## config.mk

```make
export PLATFORM = ihp-sg13g2
export DESIGN_NAME = iomem_sample_fifo_flat
export DESIGN_NICKNAME = d
export VERILOG_FILES = /design/src/rtl/iomem_sample_fifo_if.sv /design/src/rtl/iomem_sample_fifo.sv /design/src/flat_wrapper.sv
export SDC_FILE = /design/constraint.sdc
export NUM_CORES = 2
export LEC_CHECK = 0
export BUFFER_PORTS_ARGS = -buffer_cell sg13g2_buf_2
export CAP_MARGIN = 10
export CORE_ASPECT_RATIO = 0.7
export CORE_MARGIN = 35
export CORE_UTILIZATION = 56
export DETAILED_ROUTE_END_ITERATION = 8
export MAX_ROUTING_LAYER = Metal4
export PLACE_DENSITY = 0.79
export SLEW_MARGIN = 0
export SYNTH_ARGS = -nofsm -noshare
export SYNTH_HDL_FRONTEND = slang
export SYNTH_SLANG_ARGS = --single-unit
export TNS_END_PERCENT = 1
```

## constraint.sdc

```tcl
create_clock -name clk -period 2 [get_ports clk]
set_input_delay 0.4 -clock clk [delete_from_list [all_inputs] [get_ports clk]]
set_output_delay 0.4 -clock clk [all_outputs]
set_load 0.01 [all_outputs]
```

## src/rtl/iomem_sample_fifo_if.sv

```systemverilog
// PicoSoC iomem bus bundle used by iomem_sample_fifo.
// The master drives the request and the slave returns ready/rdata.
interface iomem_sample_fifo_if;
    logic        valid;
    logic        ready;
    logic [3:0]  wstrb;
    logic [31:0] addr;
    logic [31:0] wdata;
    logic [31:0] rdata;

    modport master (output valid, wstrb, addr, wdata, input ready, rdata);
    modport slave  (input valid, wstrb, addr, wdata, output ready, rdata);
endinterface

```

## src/rtl/iomem_sample_fifo.sv

```systemverilog
// iomem_sample_fifo: CPU-written stereo PCM sample FIFO for i2s_tx.
// Firmware pushes {right,left} words over iomem. Each falling edge of the
// codec DACLRC, after synchronisation, pops one pair into left_chan/right_chan.
// Register map (iomem_addr[3:2]): 0 DATA, 1 STATUS, 2 THRESH, 3 CTRL.
// Optional macro SAMPLE_FIFO_HOLD_LAST_EN: when defined, an underrun keeps
// the last popped pair on the outputs. When undefined, an underrun mutes them.
module iomem_sample_fifo #(
    parameter int         BITSIZE    = 16,
    parameter int         DEPTH_LOG2 = 6,
    parameter logic [7:0] ADDR_PAGE  = 8'h05
) (
    input  logic                clk,
    input  logic                resetn,
    iomem_sample_fifo_if.slave  bus,
    input  logic                lrclk,
    output logic [BITSIZE-1:0]  left_chan,
    output logic [BITSIZE-1:0]  right_chan,
    output logic                irq
);
    localparam int PW    = DEPTH_LOG2 + 1;
    localparam int DEPTH = 1 << DEPTH_LOG2;
    localparam logic [PW-1:0] PTR_ZERO = {PW{1'b0}};
    localparam logic [PW-1:0] PTR_ONE  = {{(PW-1){1'b0}}, 1'b1};

    logic [2*BITSIZE-1:0] mem_r [DEPTH];
    logic [PW-1:0]        wptr_r, rptr_r, thresh_r;
    logic                 en_r, undr_r, ovf_r;
    logic                 lr_sync1_r, lr_sync2_r, lr_prev_r;

    logic [PW-1:0]        level_s;
    logic                 full_s, empty_s, hit_s, wr_s;
    logic [1:0]           sel_s;
    logic                 push_req_s, push_ok_s, pop_s, frame_s;
    logic                 undr_evt_s, ovf_evt_s, flush_s;
    logic                 clr_undr_s, clr_ovf_s;
    logic [31:0]          rd_data_s;
    logic                 unused_addr_s;

    // Pack occupancy and sticky flags into the STATUS register layout.
    function automatic logic [31:0] status_word(input logic [PW-1:0] lvl,
                                                input logic f, input logic e,
                                                input logic u, input logic o);
        logic [31:0] w;
        w = 32'h0000_0000;
        w[PW-1:0] = lvl;
        w[16] = f;
        w[17] = e;
        w[18] = u;
        w[19] = o;
        return w;
    endfunction

    assign unused_addr_s = ^{bus.addr[23:4], bus.addr[1:0]};

    // Decode bus requests, FIFO occupancy and push/pop/flush events.
    always_comb begin
        level_s    = wptr_r - rptr_r;
        empty_s    = (wptr_r == rptr_r);
        full_s     = (wptr_r[PW-1] != rptr_r[PW-1]) &&
                     (wptr_r[PW-2:0] == rptr_r[PW-2:0]);
        hit_s      = bus.valid & ~bus.ready & (bus.addr[31:24] == ADDR_PAGE);
        sel_s      = bus.addr[3:2];
        wr_s       = hit_s & (bus.wstrb != 4'h0);
        push_req_s = hit_s & (sel_s == 2'd0) & (bus.wstrb == 4'hF);
        flush_s    = wr_s & (sel_s == 2'd3) & bus.wstrb[0] & bus.wdata[1];
        clr_undr_s = wr_s & (sel_s == 2'd1) & bus.wstrb[2] & bus.wdata[18];
        clr_ovf_s  = wr_s & (sel_s == 2'd1) & bus.wstrb[2] & bus.wdata[19];
        // Frame event: synchronised lrclk fell while playback is enabled.
        frame_s    = lr_prev_r & ~lr_sync2_r & en_r;
        // Pop sees the pre-cycle state; a flush overrides both directions.
        pop_s      = frame_s & ~empty_s & ~flush_s;
        undr_evt_s = frame_s & empty_s & ~flush_s;
        // Full is judged after this cycle's pop, so a pop frees a slot.
        push_ok_s  = push_req_s & ~flush_s & (~full_s | pop_s);
        ovf_evt_s  = push_req_s & ~flush_s & full_s & ~pop_s;
        rd_data_s  = 32'h0000_0000;
        case (sel_s)
            2'd0:    rd_data_s = 32'h0000_0000;
            2'd1:    rd_data_s = status_word(level_s, full_s, empty_s, undr_r, ovf_r);
            2'd2:    rd_data_s[PW-1:0] = thresh_r;
            2'd3:    rd_data_s = {31'h0000_0000, en_r};
            default: rd_data_s = 32'h0000_0000;
        endcase
    end

    // Sample storage; contents are don't-care once the pointers are reset.
    always_ff @(posedge clk) begin
        if (push_ok_s) begin
            mem_r[wptr_r[DEPTH_LOG2-1:0]] <= {bus.wdata[16+BITSIZE-1:16],
                                              bus.wdata[BITSIZE-1:0]};
        end
    end

    // Bus ack, lrclk synchroniser, pointers, registers, outputs and irq.
    always_ff @(posedge clk or negedge resetn) begin
        if (!resetn) begin
            bus.ready  <= 1'b0;
            bus.rdata  <= 32'h0000_0000;
            lr_sync1_r <= 1'b0;
            lr_sync2_r <= 1'b0;
            lr_prev_r  <= 1'b0;
            wptr_r     <= PTR_ZERO;
            rptr_r     <= PTR_ZERO;
            thresh_r   <= PTR_ZERO;
            en_r       <= 1'b0;
            undr_r     <= 1'b0;
            ovf_r      <= 1'b0;
            left_chan  <= {BITSIZE{1'b0}};
            right_chan <= {BITSIZE{1'b0}};
            irq        <= 1'b0;
        end else begin
            bus.ready  <= hit_s;
            bus.rdata  <= hit_s ? rd_data_s : 32'h0000_0000;
            lr_sync1_r <= lrclk;
            lr_sync2_r <= lr_sync1_r;
            lr_prev_r  <= lr_sync2_r;
            if (flush_s) begin
                wptr_r <= PTR_ZERO;
                rptr_r <= PTR_ZERO;
            end else begin
                if (push_ok_s) wptr_r <= wptr_r + PTR_ONE;
                if (pop_s)     rptr_r <= rptr_r + PTR_ONE;
            end
            if (pop_s) begin
                {right_chan, left_chan} <= mem_r[rptr_r[DEPTH_LOG2-1:0]];
            end else if (undr_evt_s) begin
`ifdef SAMPLE_FIFO_HOLD_LAST_EN
                left_chan  <= left_chan;
                right_chan <= right_chan;
`else
                left_chan  <= {BITSIZE{1'b0}};
                right_chan <= {BITSIZE{1'b0}};
`endif
            end
            // A new event wins over a clear issued in the same cycle.
            if (undr_evt_s)      undr_r <= 1'b1;
            else if (clr_undr_s) undr_r <= 1'b0;
            if (ovf_evt_s)       ovf_r  <= 1'b1;
            else if (clr_ovf_s)  ovf_r  <= 1'b0;
            if (wr_s && (sel_s == 2'd2) && bus.wstrb[0]) thresh_r <= bus.wdata[PW-1:0];
            if (wr_s && (sel_s == 2'd3) && bus.wstrb[0]) en_r     <= bus.wdata[0];
            irq <= en_r & (level_s <= thresh_r);
        end
    end
endmodule

```

## src/flat_wrapper.sv

```systemverilog
// flat-port wrapper written by rule: the top's interface ports become plain ports
module iomem_sample_fifo_flat 
#(
    parameter int         BITSIZE    = 16,
    parameter int         DEPTH_LOG2 = 6,
    parameter logic [7:0] ADDR_PAGE  = 8'h05
)
  (clk, resetn, lrclk, left_chan, right_chan, irq, bus_valid, bus_wstrb, bus_addr, bus_wdata, bus_ready, bus_rdata);
  iomem_sample_fifo_if bus_i ();
  input  logic clk;
  input  logic resetn;
  input  logic lrclk;
  output logic [BITSIZE-1:0] left_chan;
  output logic [BITSIZE-1:0] right_chan;
  output logic irq;
  input wire logic [$bits(bus_i.valid)-1:0] bus_valid;
  input wire logic [$bits(bus_i.wstrb)-1:0] bus_wstrb;
  input wire logic [$bits(bus_i.addr)-1:0] bus_addr;
  input wire logic [$bits(bus_i.wdata)-1:0] bus_wdata;
  output wire logic [$bits(bus_i.ready)-1:0] bus_ready;
  output wire logic [$bits(bus_i.rdata)-1:0] bus_rdata;
  assign bus_i.valid = bus_valid;
  assign bus_i.wstrb = bus_wstrb;
  assign bus_i.addr = bus_addr;
  assign bus_i.wdata = bus_wdata;
  assign bus_ready = bus_i.ready;
  assign bus_rdata = bus_i.rdata;
  iomem_sample_fifo #(.BITSIZE(BITSIZE), .DEPTH_LOG2(DEPTH_LOG2), .ADDR_PAGE(ADDR_PAGE)) u_core (.clk(clk), .resetn(resetn), .bus(bus_i), .lrclk(lrclk), .left_chan(left_chan), .right_chan(right_chan), .irq(irq));
endmodule
```

## ihp-sg13g2_excerpts/config.mk

```make
# From ihp-sg13g2/config.mk (excerpt)
# A value set with ?= is a default, which the design's own settings replace.
export DONT_USE_CELLS += \
sg13g2_lgcp_1 \
sg13g2_sighold \
sg13g2_slgcp_1 \
sg13g2_dfrbp_2
export IO_PLACER_V ?= Metal2
export IO_PLACER_H ?= Metal3
export CORE_MARGIN ?= 17.5
export PLACE_DENSITY ?= 0.65
export MIN_ROUTING_LAYER    ?= Metal2
export MAX_ROUTING_LAYER    ?= Metal5
```

## ihp-sg13g2_excerpts/tech.lef

```lef
# From ihp-sg13g2/lef/sg13g2_tech.lef (excerpt)
LAYER Metal1
  TYPE ROUTING ;
  DIRECTION HORIZONTAL ;
  PITCH 0.42 ;
  WIDTH 0.16 ;
END Metal1
LAYER Metal2
  TYPE ROUTING ;
  DIRECTION VERTICAL ;
  PITCH 0.48 ;
  WIDTH 0.20 ;
END Metal2
LAYER Metal3
  TYPE ROUTING ;
  DIRECTION HORIZONTAL ;
  PITCH 0.42 ;
  WIDTH 0.20 ;
END Metal3
LAYER Metal4
  TYPE ROUTING ;
  DIRECTION VERTICAL ;
  PITCH 0.48 ;
  WIDTH 0.20 ;
END Metal4
LAYER Metal5
  TYPE ROUTING ;
  DIRECTION HORIZONTAL ;
  PITCH 0.42 ;
  WIDTH 0.20 ;
END Metal5
# From ihp-sg13g2/lef/sg13g2_stdcell.lef (excerpt)
SITE CoreSite
  CLASS CORE ;
  SIZE 0.48 BY 3.78 ;
END CoreSite
```

## ihp-sg13g2_excerpts/setRC.tcl

```tcl
# From ihp-sg13g2/setRC.tcl (excerpt)
# Resistance in kohm and capacitance in pF, per um of wire. Final timing uses extracted values instead.
set_layer_rc -layer Metal2 -resistance 2.53519E-03 -capacitance 1.69121E-04
set_layer_rc -layer Metal3 -resistance 1.54329E-03 -capacitance 1.82832E-04
set_layer_rc -layer Metal4 -resistance 6.31424E-04 -capacitance 1.66454E-04
set_layer_rc -layer Metal5 -resistance 6.84051E-04 -capacitance 8.57431E-05
set_wire_rc -signal -resistance 2.07259E-03 -capacitance 1.73072E-04
set_wire_rc -clock -resistance 2.48603E-03 -capacitance 1.44812E-04
```

## ihp-sg13g2_excerpts/cells.lib

```liberty
/* An excerpt, not the whole library; the values are those that the flow read. It holds, for a
   selection of cell families, the type with the most instances after synthesis. Some cells of the
   worst setup path after layout are included. Some of that path's arcs have their delay table, with
   only the index points near the path's slews and loads. Of an arc's conditions, only those that
   set its delay on the path are kept. Further tables are examples, with their first few index
   points only. Other cells, attributes and tables are omitted. */
/* ihp-sg13g2/lib/sg13g2_stdcell_typ_1p20V_25C.lib */
library (sg13g2_stdcell_typ_1p20V_25C) {
  delay_model : table_lookup;
  capacitive_load_unit (1,pf);
  leakage_power_unit : "1pW";
  time_unit : "1ns";
  voltage_unit : "1V";
  input_threshold_pct_fall : 50;
  input_threshold_pct_rise : 50;
  nom_temperature : 25;
  nom_voltage : 1.2;
  output_threshold_pct_fall : 50;
  output_threshold_pct_rise : 50;
  slew_lower_threshold_pct_fall : 20;
  slew_lower_threshold_pct_rise : 20;
  slew_upper_threshold_pct_fall : 80;
  slew_upper_threshold_pct_rise : 80;
  operating_conditions (sg13g2_stdcell_typ_1p20V_25C) {
    process : 1;
    temperature : 25;
    voltage : 1.2;
  }
  power_lut_template (POWER_7x7ds1) {
    variable_1 : input_transition_time;
    variable_2 : total_output_net_capacitance;
  }
  lu_table_template (TIMING_DELAY_7x7ds1) {
    variable_1 : input_net_transition;
    variable_2 : total_output_net_capacitance;
  }
  power_lut_template (passive_POWER_7x1ds1) {
    variable_1 : input_transition_time;
  }
  cell (sg13g2_a22oi_1) {
    area : 10.8486;
    pin (Y) {
      direction : "output";
      function : "!((A1*A2)+(B1*B2))";
      timing () {
        related_pin : "B2";
        timing_sense : negative_unate;
        timing_type : combinational;
        when : "(A1 * !A2)";
        cell_rise (TIMING_DELAY_7x7ds1) {
          index_1 ("0.0186, 0.0966");
          index_2 ("0.001, 0.0234");
          values ( \
            "0.0488768, 0.181292", \
            "0.0767183, 0.216653" \
          );
        }
      }
    }
    pin (A1) {
      direction : "input";
      capacitance : 0.00310361;
      rise_capacitance : 0.00308057;
      fall_capacitance : 0.00312665;
    }
    pin (A2) {
      direction : "input";
      capacitance : 0.00309569;
      rise_capacitance : 0.00314706;
      fall_capacitance : 0.00304433;
    }
    pin (B1) {
      direction : "input";
      capacitance : 0.00303787;
      rise_capacitance : 0.00317505;
      fall_capacitance : 0.0029007;
    }
    pin (B2) {
      direction : "input";
      capacitance : 0.00301539;
      rise_capacitance : 0.00307879;
      fall_capacitance : 0.002952;
    }
  }
  cell (sg13g2_buf_1) {
    area : 7.2576;
    cell_leakage_power : 110.317;
    pin (X) {
      direction : "output";
      function : "A";
    }
    pin (A) {
      direction : "input";
      capacitance : 0.00226339;
      rise_capacitance : 0.00229273;
      fall_capacitance : 0.00223405;
    }
  }
  cell (sg13g2_buf_8) {
    area : 23.5872;
    pin (X) {
      direction : "output";
      function : "A";
      timing () {
        related_pin : "A";
        timing_sense : positive_unate;
        timing_type : combinational;
        cell_rise (TIMING_DELAY_7x7ds1) {
          index_1 ("0.0186, 0.0966");
          index_2 ("0.001, 0.1872");
          values ( \
            "0.0558704, 0.128711", \
            "0.0936785, 0.167695" \
          );
        }
      }
    }
    pin (A) {
      direction : "input";
      capacitance : 0.00856578;
      rise_capacitance : 0.00870885;
      fall_capacitance : 0.00842272;
    }
  }
  cell (sg13g2_dfrbpq_1) {
    area : 48.9888;
    cell_leakage_power : 510.516;
    pin (Q) {
      direction : "output";
      function : "IQ";
    }
    pin (CLK) {
      direction : "input";
      capacitance : 0.00276968;
      rise_capacitance : 0.00296935;
      fall_capacitance : 0.00253673;
      internal_power () {
        rise_power (passive_POWER_7x1ds1) {
          index_1 ("0.0186, 0.0966, 0.174");
          values ( \
            "0.0110468, 0.0106605, 0.0106869" \
          );
        }
      }
    }
    pin (D) {
      direction : "input";
      capacitance : 0.00141962;
      rise_capacitance : 0.00140953;
      fall_capacitance : 0.00142972;
    }
    pin (RESET_B) {
      direction : "input";
      capacitance : 0.00508666;
      rise_capacitance : 0.00509659;
      fall_capacitance : 0.00507838;
    }
    ff (IQ,IQN) {
      clear : "RESET_B'";
      clocked_on : "CLK";
      next_state : "D";
    }
  }
  cell (sg13g2_dfrbpq_2) {
    area : 50.8032;
    pin (Q) {
      direction : "output";
      function : "IQ";
      timing () {
        related_pin : "CLK";
        timing_sense : non_unate;
        timing_type : rising_edge;
        cell_rise (TIMING_DELAY_7x7ds1) {
          index_1 ("0.0186, 0.0966");
          index_2 ("0.001, 0.0468");
          values ( \
            "0.167479, 0.239245", \
            "0.205028, 0.276785" \
          );
        }
      }
    }
    pin (CLK) {
      direction : "input";
      capacitance : 0.00277906;
      rise_capacitance : 0.00297907;
      fall_capacitance : 0.00254571;
    }
    pin (D) {
      direction : "input";
      capacitance : 0.00142328;
      rise_capacitance : 0.00141333;
      fall_capacitance : 0.00143324;
    }
    pin (RESET_B) {
      direction : "input";
      capacitance : 0.00513072;
      rise_capacitance : 0.00514108;
      fall_capacitance : 0.00512209;
    }
    ff (IQ,IQN) {
      clear : "RESET_B'";
      clocked_on : "CLK";
      next_state : "D";
    }
  }
  cell (sg13g2_inv_1) {
    area : 5.4432;
    pin (Y) {
      direction : "output";
      function : "!(A)";
      timing () {
        related_pin : "A";
        timing_sense : negative_unate;
        timing_type : combinational;
        cell_fall (TIMING_DELAY_7x7ds1) {
          index_1 ("0.0186, 0.0966, 0.174");
          index_2 ("0.001, 0.0234");
          values ( \
            "0.0198838, 0.0721482", \
            "0.0396842, 0.11785", \
            "0.0504068, 0.151895" \
          );
        }
      }
    }
    pin (A) {
      direction : "input";
      capacitance : 0.00286745;
      rise_capacitance : 0.0029192;
      fall_capacitance : 0.00281571;
    }
  }
  cell (sg13g2_mux2_1) {
    area : 18.144;
    cell_leakage_power : 246.339;
    pin (X) {
      direction : "output";
      function : "(!S*A0)+(S*A1)";
      internal_power () {
        related_pin : "S";
        rise_power (POWER_7x7ds1) {
          index_1 ("0.0186, 0.0966");
          index_2 ("0.001, 0.0234, 0.039");
          values ( \
            "0.00907677, 0.00945737, 0.00948487", \
            "0.00898543, 0.00934673, 0.00940513" \
          );
        }
      }
    }
    pin (A0) {
      direction : "input";
      capacitance : 0.00278055;
      rise_capacitance : 0.00282301;
      fall_capacitance : 0.00273808;
    }
    pin (A1) {
      direction : "input";
      capacitance : 0.00288461;
      rise_capacitance : 0.0029269;
      fall_capacitance : 0.00284232;
    }
    pin (S) {
      direction : "input";
      capacitance : 0.00505031;
      rise_capacitance : 0.00509659;
      fall_capacitance : 0.00500403;
    }
  }
  cell (sg13g2_mux4_1) {
    area : 38.1024;
    pin (X) {
      direction : "output";
      function : "(A0*(!S0*!S1))+(A1*(S0*!S1))+(A2*(!S0*S1))+(A3*(S0*S1))";
      timing () {
        related_pin : "A3";
        timing_sense : positive_unate;
        timing_type : combinational;
        cell_fall (TIMING_DELAY_7x7ds1) {
          index_1 ("0.0186, 0.0966");
          index_2 ("0.001, 0.0234");
          values ( \
            "0.171646, 0.252591", \
            "0.202228, 0.283032" \
          );
        }
      }
    }
    pin (A0) {
      direction : "input";
      capacitance : 0.0027824;
      rise_capacitance : 0.00282588;
      fall_capacitance : 0.00273892;
    }
    pin (A1) {
      direction : "input";
      capacitance : 0.00275974;
      rise_capacitance : 0.00280055;
      fall_capacitance : 0.00271894;
    }
    pin (A2) {
      direction : "input";
      capacitance : 0.00278105;
      rise_capacitance : 0.0028228;
      fall_capacitance : 0.0027393;
    }
    pin (A3) {
      direction : "input";
      capacitance : 0.00284281;
      rise_capacitance : 0.00288339;
      fall_capacitance : 0.00280222;
    }
    pin (S0) {
      direction : "input";
      capacitance : 0.00824878;
      rise_capacitance : 0.00983066;
      fall_capacitance : 0.0066669;
    }
    pin (S1) {
      direction : "input";
      capacitance : 0.00501805;
      rise_capacitance : 0.0050733;
      fall_capacitance : 0.0049628;
    }
  }
  cell (sg13g2_nand2_1) {
    area : 7.2576;
    cell_leakage_power : 81.2456;
    pin (Y) {
      direction : "output";
      function : "!(A*B)";
    }
    pin (A) {
      direction : "input";
      capacitance : 0.00288593;
      rise_capacitance : 0.00292764;
      fall_capacitance : 0.00284422;
    }
    pin (B) {
      direction : "input";
      capacitance : 0.00297812;
      rise_capacitance : 0.00309603;
      fall_capacitance : 0.0028602;
    }
  }
  cell (sg13g2_nor2_1) {
    area : 7.2576;
    cell_leakage_power : 82.9235;
    pin (Y) {
      direction : "output";
      function : "!(A+B)";
    }
    pin (A) {
      direction : "input";
      capacitance : 0.00304068;
      rise_capacitance : 0.00301218;
      fall_capacitance : 0.00306918;
    }
    pin (B) {
      direction : "input";
      capacitance : 0.00291906;
      rise_capacitance : 0.00299277;
      fall_capacitance : 0.00284534;
    }
  }
}
```

==> Use of the excerpt's cells after synthesis <==
{ "synth_cell_usage": {"columns": ["cell_type", "n", "area_um2"], "rows": [
  ["dfrbpq_1", 2120, 103856.3],
  ["mux2_1", 2060, 37376.6],
  ["mux4_1", 665, 25338.1],
  ["buf_1", 364, 2641.8],
  ["buf_8", 173, 4080.6],
  ["nand2_1", 74, 537.1],
  ["nor2_1", 54, 391.9],
  ["inv_1", 44, 239.5],
  ["a22oi_1", 40, 433.9],
  ["types not in the excerpt (28)", 380, 5920.4],
  ["all cells", 5974, 180816.1]
]} }

==> Worst setup path after layout, arc by arc <==
With extracted wires. A load is pins plus wire; the timer also models wire resistance, so a delay can differ from the table's value at that load.
{ "layout_path_start": {"path_kind": "reg2reg", "launch_clock_arrival_ns": 0.4464} }
{ "layout_arcs": {"columns": ["cell_type", "pins", "edge_in_out", "wire_delay_in_ns", "input_transition_ns", "load_cap_pF", "cell_delay_ns", "t_out_ns"], "rows": [
  ["dfrbpq_2", "CLK -> Q", "rise -> rise", 0.0000, 0.0244, 0.0216, 0.2024, 0.6489],
  ["buf_8", "A -> X", "rise -> rise", 0.0002, 0.0558, 0.1552, 0.1263, 0.7754],
  ["buf_2", "A -> X", "rise -> rise", 0.0026, 0.0912, 0.0931, 0.2259, 1.0038],
  ["buf_2", "A -> X", "rise -> rise", 0.0024, 0.1949, 0.0667, 0.2227, 1.2289],
  ["buf_2", "A -> X", "rise -> rise", 0.0010, 0.1430, 0.0929, 0.2432, 1.4730],
  ["mux4_1", "S0 -> X", "rise -> fall", 0.0018, 0.1950, 0.0183, 0.3269, 1.8018],
  ["mux4_1", "A3 -> X", "fall -> fall", 0.0004, 0.0901, 0.0051, 0.2144, 2.0167],
  ["mux4_1", "A1 -> X", "fall -> fall", 0.0000, 0.0441, 0.0087, 0.1991, 2.2158],
  ["a22oi_1", "B2 -> Y", "fall -> rise", 0.0001, 0.0622, 0.0035, 0.0796, 2.2956],
  ["inv_1", "A -> Y", "rise -> fall", 0.0000, 0.0718, 0.0055, 0.0473, 2.3429]
]} }
{ "layout_path_end": {"t_arrival_ns": 2.3429, "t_required_ns": 2.3312, "slack_ns": -0.0117} }

==> insert_results.sql <==
INSERT INTO impl_metrics (metric_group, metric, value, unit) VALUES
('timing', 'post-route-worst-setup-slack', '-0.0117', 'ns'),
('drt', 'avgRoutedWirePerCell', '40.5', 'um'),
('placed_design', 'place_congestion', '0.578', ''),
('critical_path', 'reg2reg_launch_point', 'u_core.rptr_r[0]', ''),
('critical_path', 'critPathMaxFanout', '7', ''),
('critical_path', 'ff2ff_path_depth', '9', ''),
('run_status', 'run_status', 'complete, but fails checks', ''),
('timing', 'final.setup_skew', '0.0212', 'ns'),
('global_routing', 'grt_first_pass_wirelength', '534000', 'um'),
('critical_path', 'worstSetupEndpoint', 'u_core.left_chan[1]', ''),
('min_path', 'hold_class', 'in2reg', ''),
('clock_tree', 'cts_sinks', '2120', ''),
('drt', 'firstDrtPassIters', '5', ''),
('timing', 'totalNegativeSetupSlack', '-0.0172', 'ns'),
('drt', 'routed_via_density', '6.23', ''),
('synthesis', 'netlist-cell-type-count', '37', ''),
('drt', 'routed-wl-metal3', '177000', 'um'),
('critical_path', 'rrSetupSlack', '-0.01', 'ns'),
('synthesis', 'largest_area_contributor_in_the_netlist', 'sg13g2_dfrbpq_1', ''),
('drt', 'dr_total_vias', '56400', ''),
('critical_path', 'timing.setup.critical_path_class', 'reg2reg', ''),
('drt', 'remaining_drc_errors', '0', ''),
('finish', 'final_non_filler_cells', '9045', ''),
('global_routing', 'grt_start_max_net_pins', '17', ''),
('clock_tree', 'cts.htree.levels', '6', ''),
('drt', 'initialDrtViolationCount', '2592', ''),
('timing', 'finalMaxSlewViolations', '0', ''),
('die', 'die_extent_in_y', '545', 'um'),
('finish', 'layout-drive-gt1-share', '13.5', '%'),
('die', 'design.core.area', '321000', 'um2'),
('synthesis', 'synth.yosys.seq_area_share', '57.4', '%'),
('power_and_ir_drop', 'total_power', '0.122', 'W'),
('die', 'initial_core_util', '56.4', '%'),
('placed_design', 'detailed_placer_s_ending_hpwl', '276000', 'um'),
('critical_path', 'critical_path.startpoint', 'u_core.rptr_r[0]', ''),
('critical_path', 'rr_endpoint', 'u_core.left_chan[1]', ''),
('placed_design', 'placedCellCount', '8660', ''),
('timing', 'worst-slew-pin-transition', '0.444', 'ns'),
('drt', 'drt-metal2-wl', '184000', 'um'),
('synthesis', 'avgSynthCellArea', '30.3', 'um2'),
('global_routing', 'grt_remaining_overflow', '0', ''),
('power_and_ir_drop', 'power.leakage', '8150', 'nW'),
('synthesis', 'synth_cells', '5974', ''),
('clock_tree', 'cts-root-to-sink-buffers', '4', ''),
('global_routing', 'grt_usage', '15.4', '%'),
('synthesis', 'synth.top_cell.area_share', '57.4', '%'),
('timing', 'setup_viol', '2', ''),
('die', 'placementRows', '125', ''),
('finish', 'finalInstanceArea', '221000', 'um2'),
('die', 'floorplan.die.width', '749', 'um'),
('run', 'cap_viol_max_count', '0', ''),
('finish', 'n_antenna_cell', '0', ''),
('drt', 'detail_route.wirelength', '366000', 'um'),
('timing', 'min_period', '2.01', 'ns'),
('die', 'die_area', '409000', 'um2'),
('critical_path', 'required', '2.33', 'ns'),
('power_and_ir_drop', 'vdd_ir_drop_max', '13.7', 'mV'),
('synthesis', 'synth.top_cells.by_area', 'sg13g2_dfrbpq_1, sg13g2_mux2_1, sg13g2_mux4_1, sg13g2_buf_8, sg13g2_buf_1', ''),
('critical_path', 'endpoint_kind', 'flip-flop', ''),
('clock_tree', 'clk_transition_reported_paths', '0.02', 'ns'),
('drt', 'dr_wl_metal4', '5190', 'um'),
('placed_design', 'placed_cell_area', '204000', 'um2'),
('timing', 'final_min_period_over_clock_period', '101', '%'),
('finish', 'finish.net_count', '9092', ''),
('timing', 'max_fanout_violation_count', '1', ''),
('critical_path', 'type_of_origin_of_the_critical_path', 'flip-flop', ''),
('synthesis', 'synth-warning-count', '1', ''),
('clock_tree', 'cts_tree', 'built', ''),
('critical_path', 'cp_data_arrival_time', '2.34', 'ns'),
('run_status', 'violations_in_the_final_reports', 'max-fanout violations, negative setup slack', ''),
('global_routing', 'number_of_antenna_violations_at_the_first_check_in_global_routing', '2', '');
[worst min path at each step]
stage                 startpoint              endpoint  slack (ns)  depth (start not counted)
3_3_place_gp   u_core.lr_sync2_r      u_core.lr_prev_r        0.20                          0
6_report            bus_wdata[8]   u_core.mem_r[35][8]        0.20                          2
4_1_cts            bus_wdata[28]  u_core.mem_r[47][28]        0.05                          2
5_1_grt            bus_wdata[28]  u_core.mem_r[48][28]        0.08                          2
2_1_floorplan  u_core.lr_sync1_r     u_core.lr_sync2_r        0.18                          0
3_5_place_dp   u_core.lr_sync2_r      u_core.lr_prev_r        0.20                          0
[cells in the mapped netlist, types with 7 or more instances]
master / count
sg13g2_dfrbpq_1: 2120
sg13g2_mux4_1: 665
sg13g2_buf_2: 113
sg13g2_mux2_1: 2060
sg13g2_inv_1: 44
sg13g2_buf_1: 364
sg13g2_buf_8: 173
sg13g2_nor2_1: 54
sg13g2_buf_4: 57
sg13g2_buf_16: 50
sg13g2_nor4_2: 8
sg13g2_xor2_1: 13
sg13g2_a21oi_1: 15
sg13g2_o21ai_1: 21
sg13g2_xnor2_1: 13
sg13g2_nand4_1: 7
sg13g2_nor3_1: 7
sg13g2_and2_1: 19
sg13g2_nor2b_1: 16
sg13g2_nand2_1: 74
sg13g2_nand3_1: 7
sg13g2_a22oi_1: 40
[power by group]
group | switching, W | internal, W
Sequential | 0.0000487 | 0.0575
Clock | 0.0133 | 0.0271
Combinational | 0.00799 | 0.0159
Total | 0.0214 | 0.101
[critical path: stages (launching register included)]
cell and delay [ns]:
sg13g2_dfrbpq_2 0.20, sg13g2_buf_8 0.13, sg13g2_buf_2 0.23, sg13g2_buf_2 0.22, sg13g2_buf_2 0.24, sg13g2_mux4_1 0.33
sg13g2_mux4_1 0.21, sg13g2_mux4_1 0.20, sg13g2_a22oi_1 0.08, sg13g2_inv_1 0.05
[state kept, by name (all words and copies together), names as in the netlist]
| name | count |
|---|---|
| u_core.right_chan | 16 |
| u_core.wptr_r | 7 |
| u_core.en_r | 1 |
| u_core.left_chan | 16 |
| u_core.ovf_r | 1 |
| u_core.lr_sync2_r | 1 |
| u_core.irq | 1 |
| u_core.thresh_r | 7 |
| u_core.bus.rdata | 11 |
| u_core.lr_prev_r | 1 |
| u_core.undr_r | 1 |
| u_core.lr_sync1_r | 1 |
| u_core.mem_r | 2048 |
| u_core.bus.ready | 1 |
| u_core.rptr_r | 7 |
[metal layers]
metal   vias to the layer above  global-route usage [%]  share of wire (%)
Metal1                    28600                       -                  -
Metal2                    27000                    25.2                 50
Metal3                      727                    19.9                 48
Metal4                        0                   0.145                1.4
Metal5                        -                       -                  0
[layout make-up]
class	instances	area, um2	area share, %
clock buffer	373	16900	7.66
inverter	44	240	0.108
multi-input combinational	3051	65900	29.8
sequential	2120	104000	47.0
tie	2069	15000	6.80
timing repair buffer	1388	19000	8.60
[what timing repair did]
item                                    in CTS  in global routing
hold buffers                                 1                  0
hold endpoints to repair                     1                  0
pin swaps                                    1                  5
gates resized for setup                     13                 19
setup buffers                                1                 10
endpoints found under the setup margin     747                923
[cell usage in the layout (no fill, tap or decap), types with 2 or more instances in the layout]
| cell | n |
|---|---|
| sg13g2_a21o_1 | 2 |
| sg13g2_a21oi_1 | 13 |
| sg13g2_a21oi_2 | 3 |
| sg13g2_a221oi_1 | 6 |
| sg13g2_a22oi_1 | 40 |
| sg13g2_and2_1 | 19 |
| sg13g2_and3_1 | 4 |
| sg13g2_and4_1 | 2 |
| sg13g2_buf_1 | 562 |
| sg13g2_buf_16 | 440 |
| sg13g2_buf_2 | 287 |
| sg13g2_buf_4 | 204 |
| sg13g2_buf_8 | 267 |
| sg13g2_dfrbpq_1 | 2117 |
| sg13g2_dfrbpq_2 | 3 |
| sg13g2_inv_1 | 44 |
| sg13g2_mux2_1 | 2060 |
| sg13g2_mux4_1 | 665 |
| sg13g2_nand2_1 | 74 |
| sg13g2_nand2b_1 | 6 |
| sg13g2_nand3_1 | 7 |
| sg13g2_nand4_1 | 7 |
| sg13g2_nor2_1 | 52 |
| sg13g2_nor2_2 | 3 |
| sg13g2_nor2b_1 | 13 |
| sg13g2_nor2b_2 | 4 |
| sg13g2_nor3_1 | 5 |
| sg13g2_nor3_2 | 3 |
| sg13g2_nor4_2 | 8 |
| sg13g2_o21ai_1 | 21 |
| sg13g2_or2_1 | 4 |
| sg13g2_tiehi | 2048 |
| sg13g2_tielo | 21 |
| sg13g2_xnor2_1 | 13 |
| sg13g2_xor2_1 | 13 |
[kinds of logic (layout without fill, tap and decap cells)]
group                     after synthesis  after routing  share of synthesized area, %
muxes                                2725           2725                          34.7
other                                   2           2069                       0.00803
AOI/OAI and AO/OA                      85             85                         0.491
buffers and inverters                 801           1805                          6.13
xor gates and xnor gates               26             26                         0.209
DFF                                  2120           2120                          57.4
and+or+nand+nor                       215            215                          1.04
[per-stage QoR]
stage	utilization (%)	hold slack, ns
after floorplan	-	0.184
after global placement	63.5	0.200
after detailed placement	63.5	0.200
after CTS	68.8	0.0524
after global routing	68.9	0.0770
final	68.9	0.204
No activity file was read; power rests on OpenSTA's default activity.
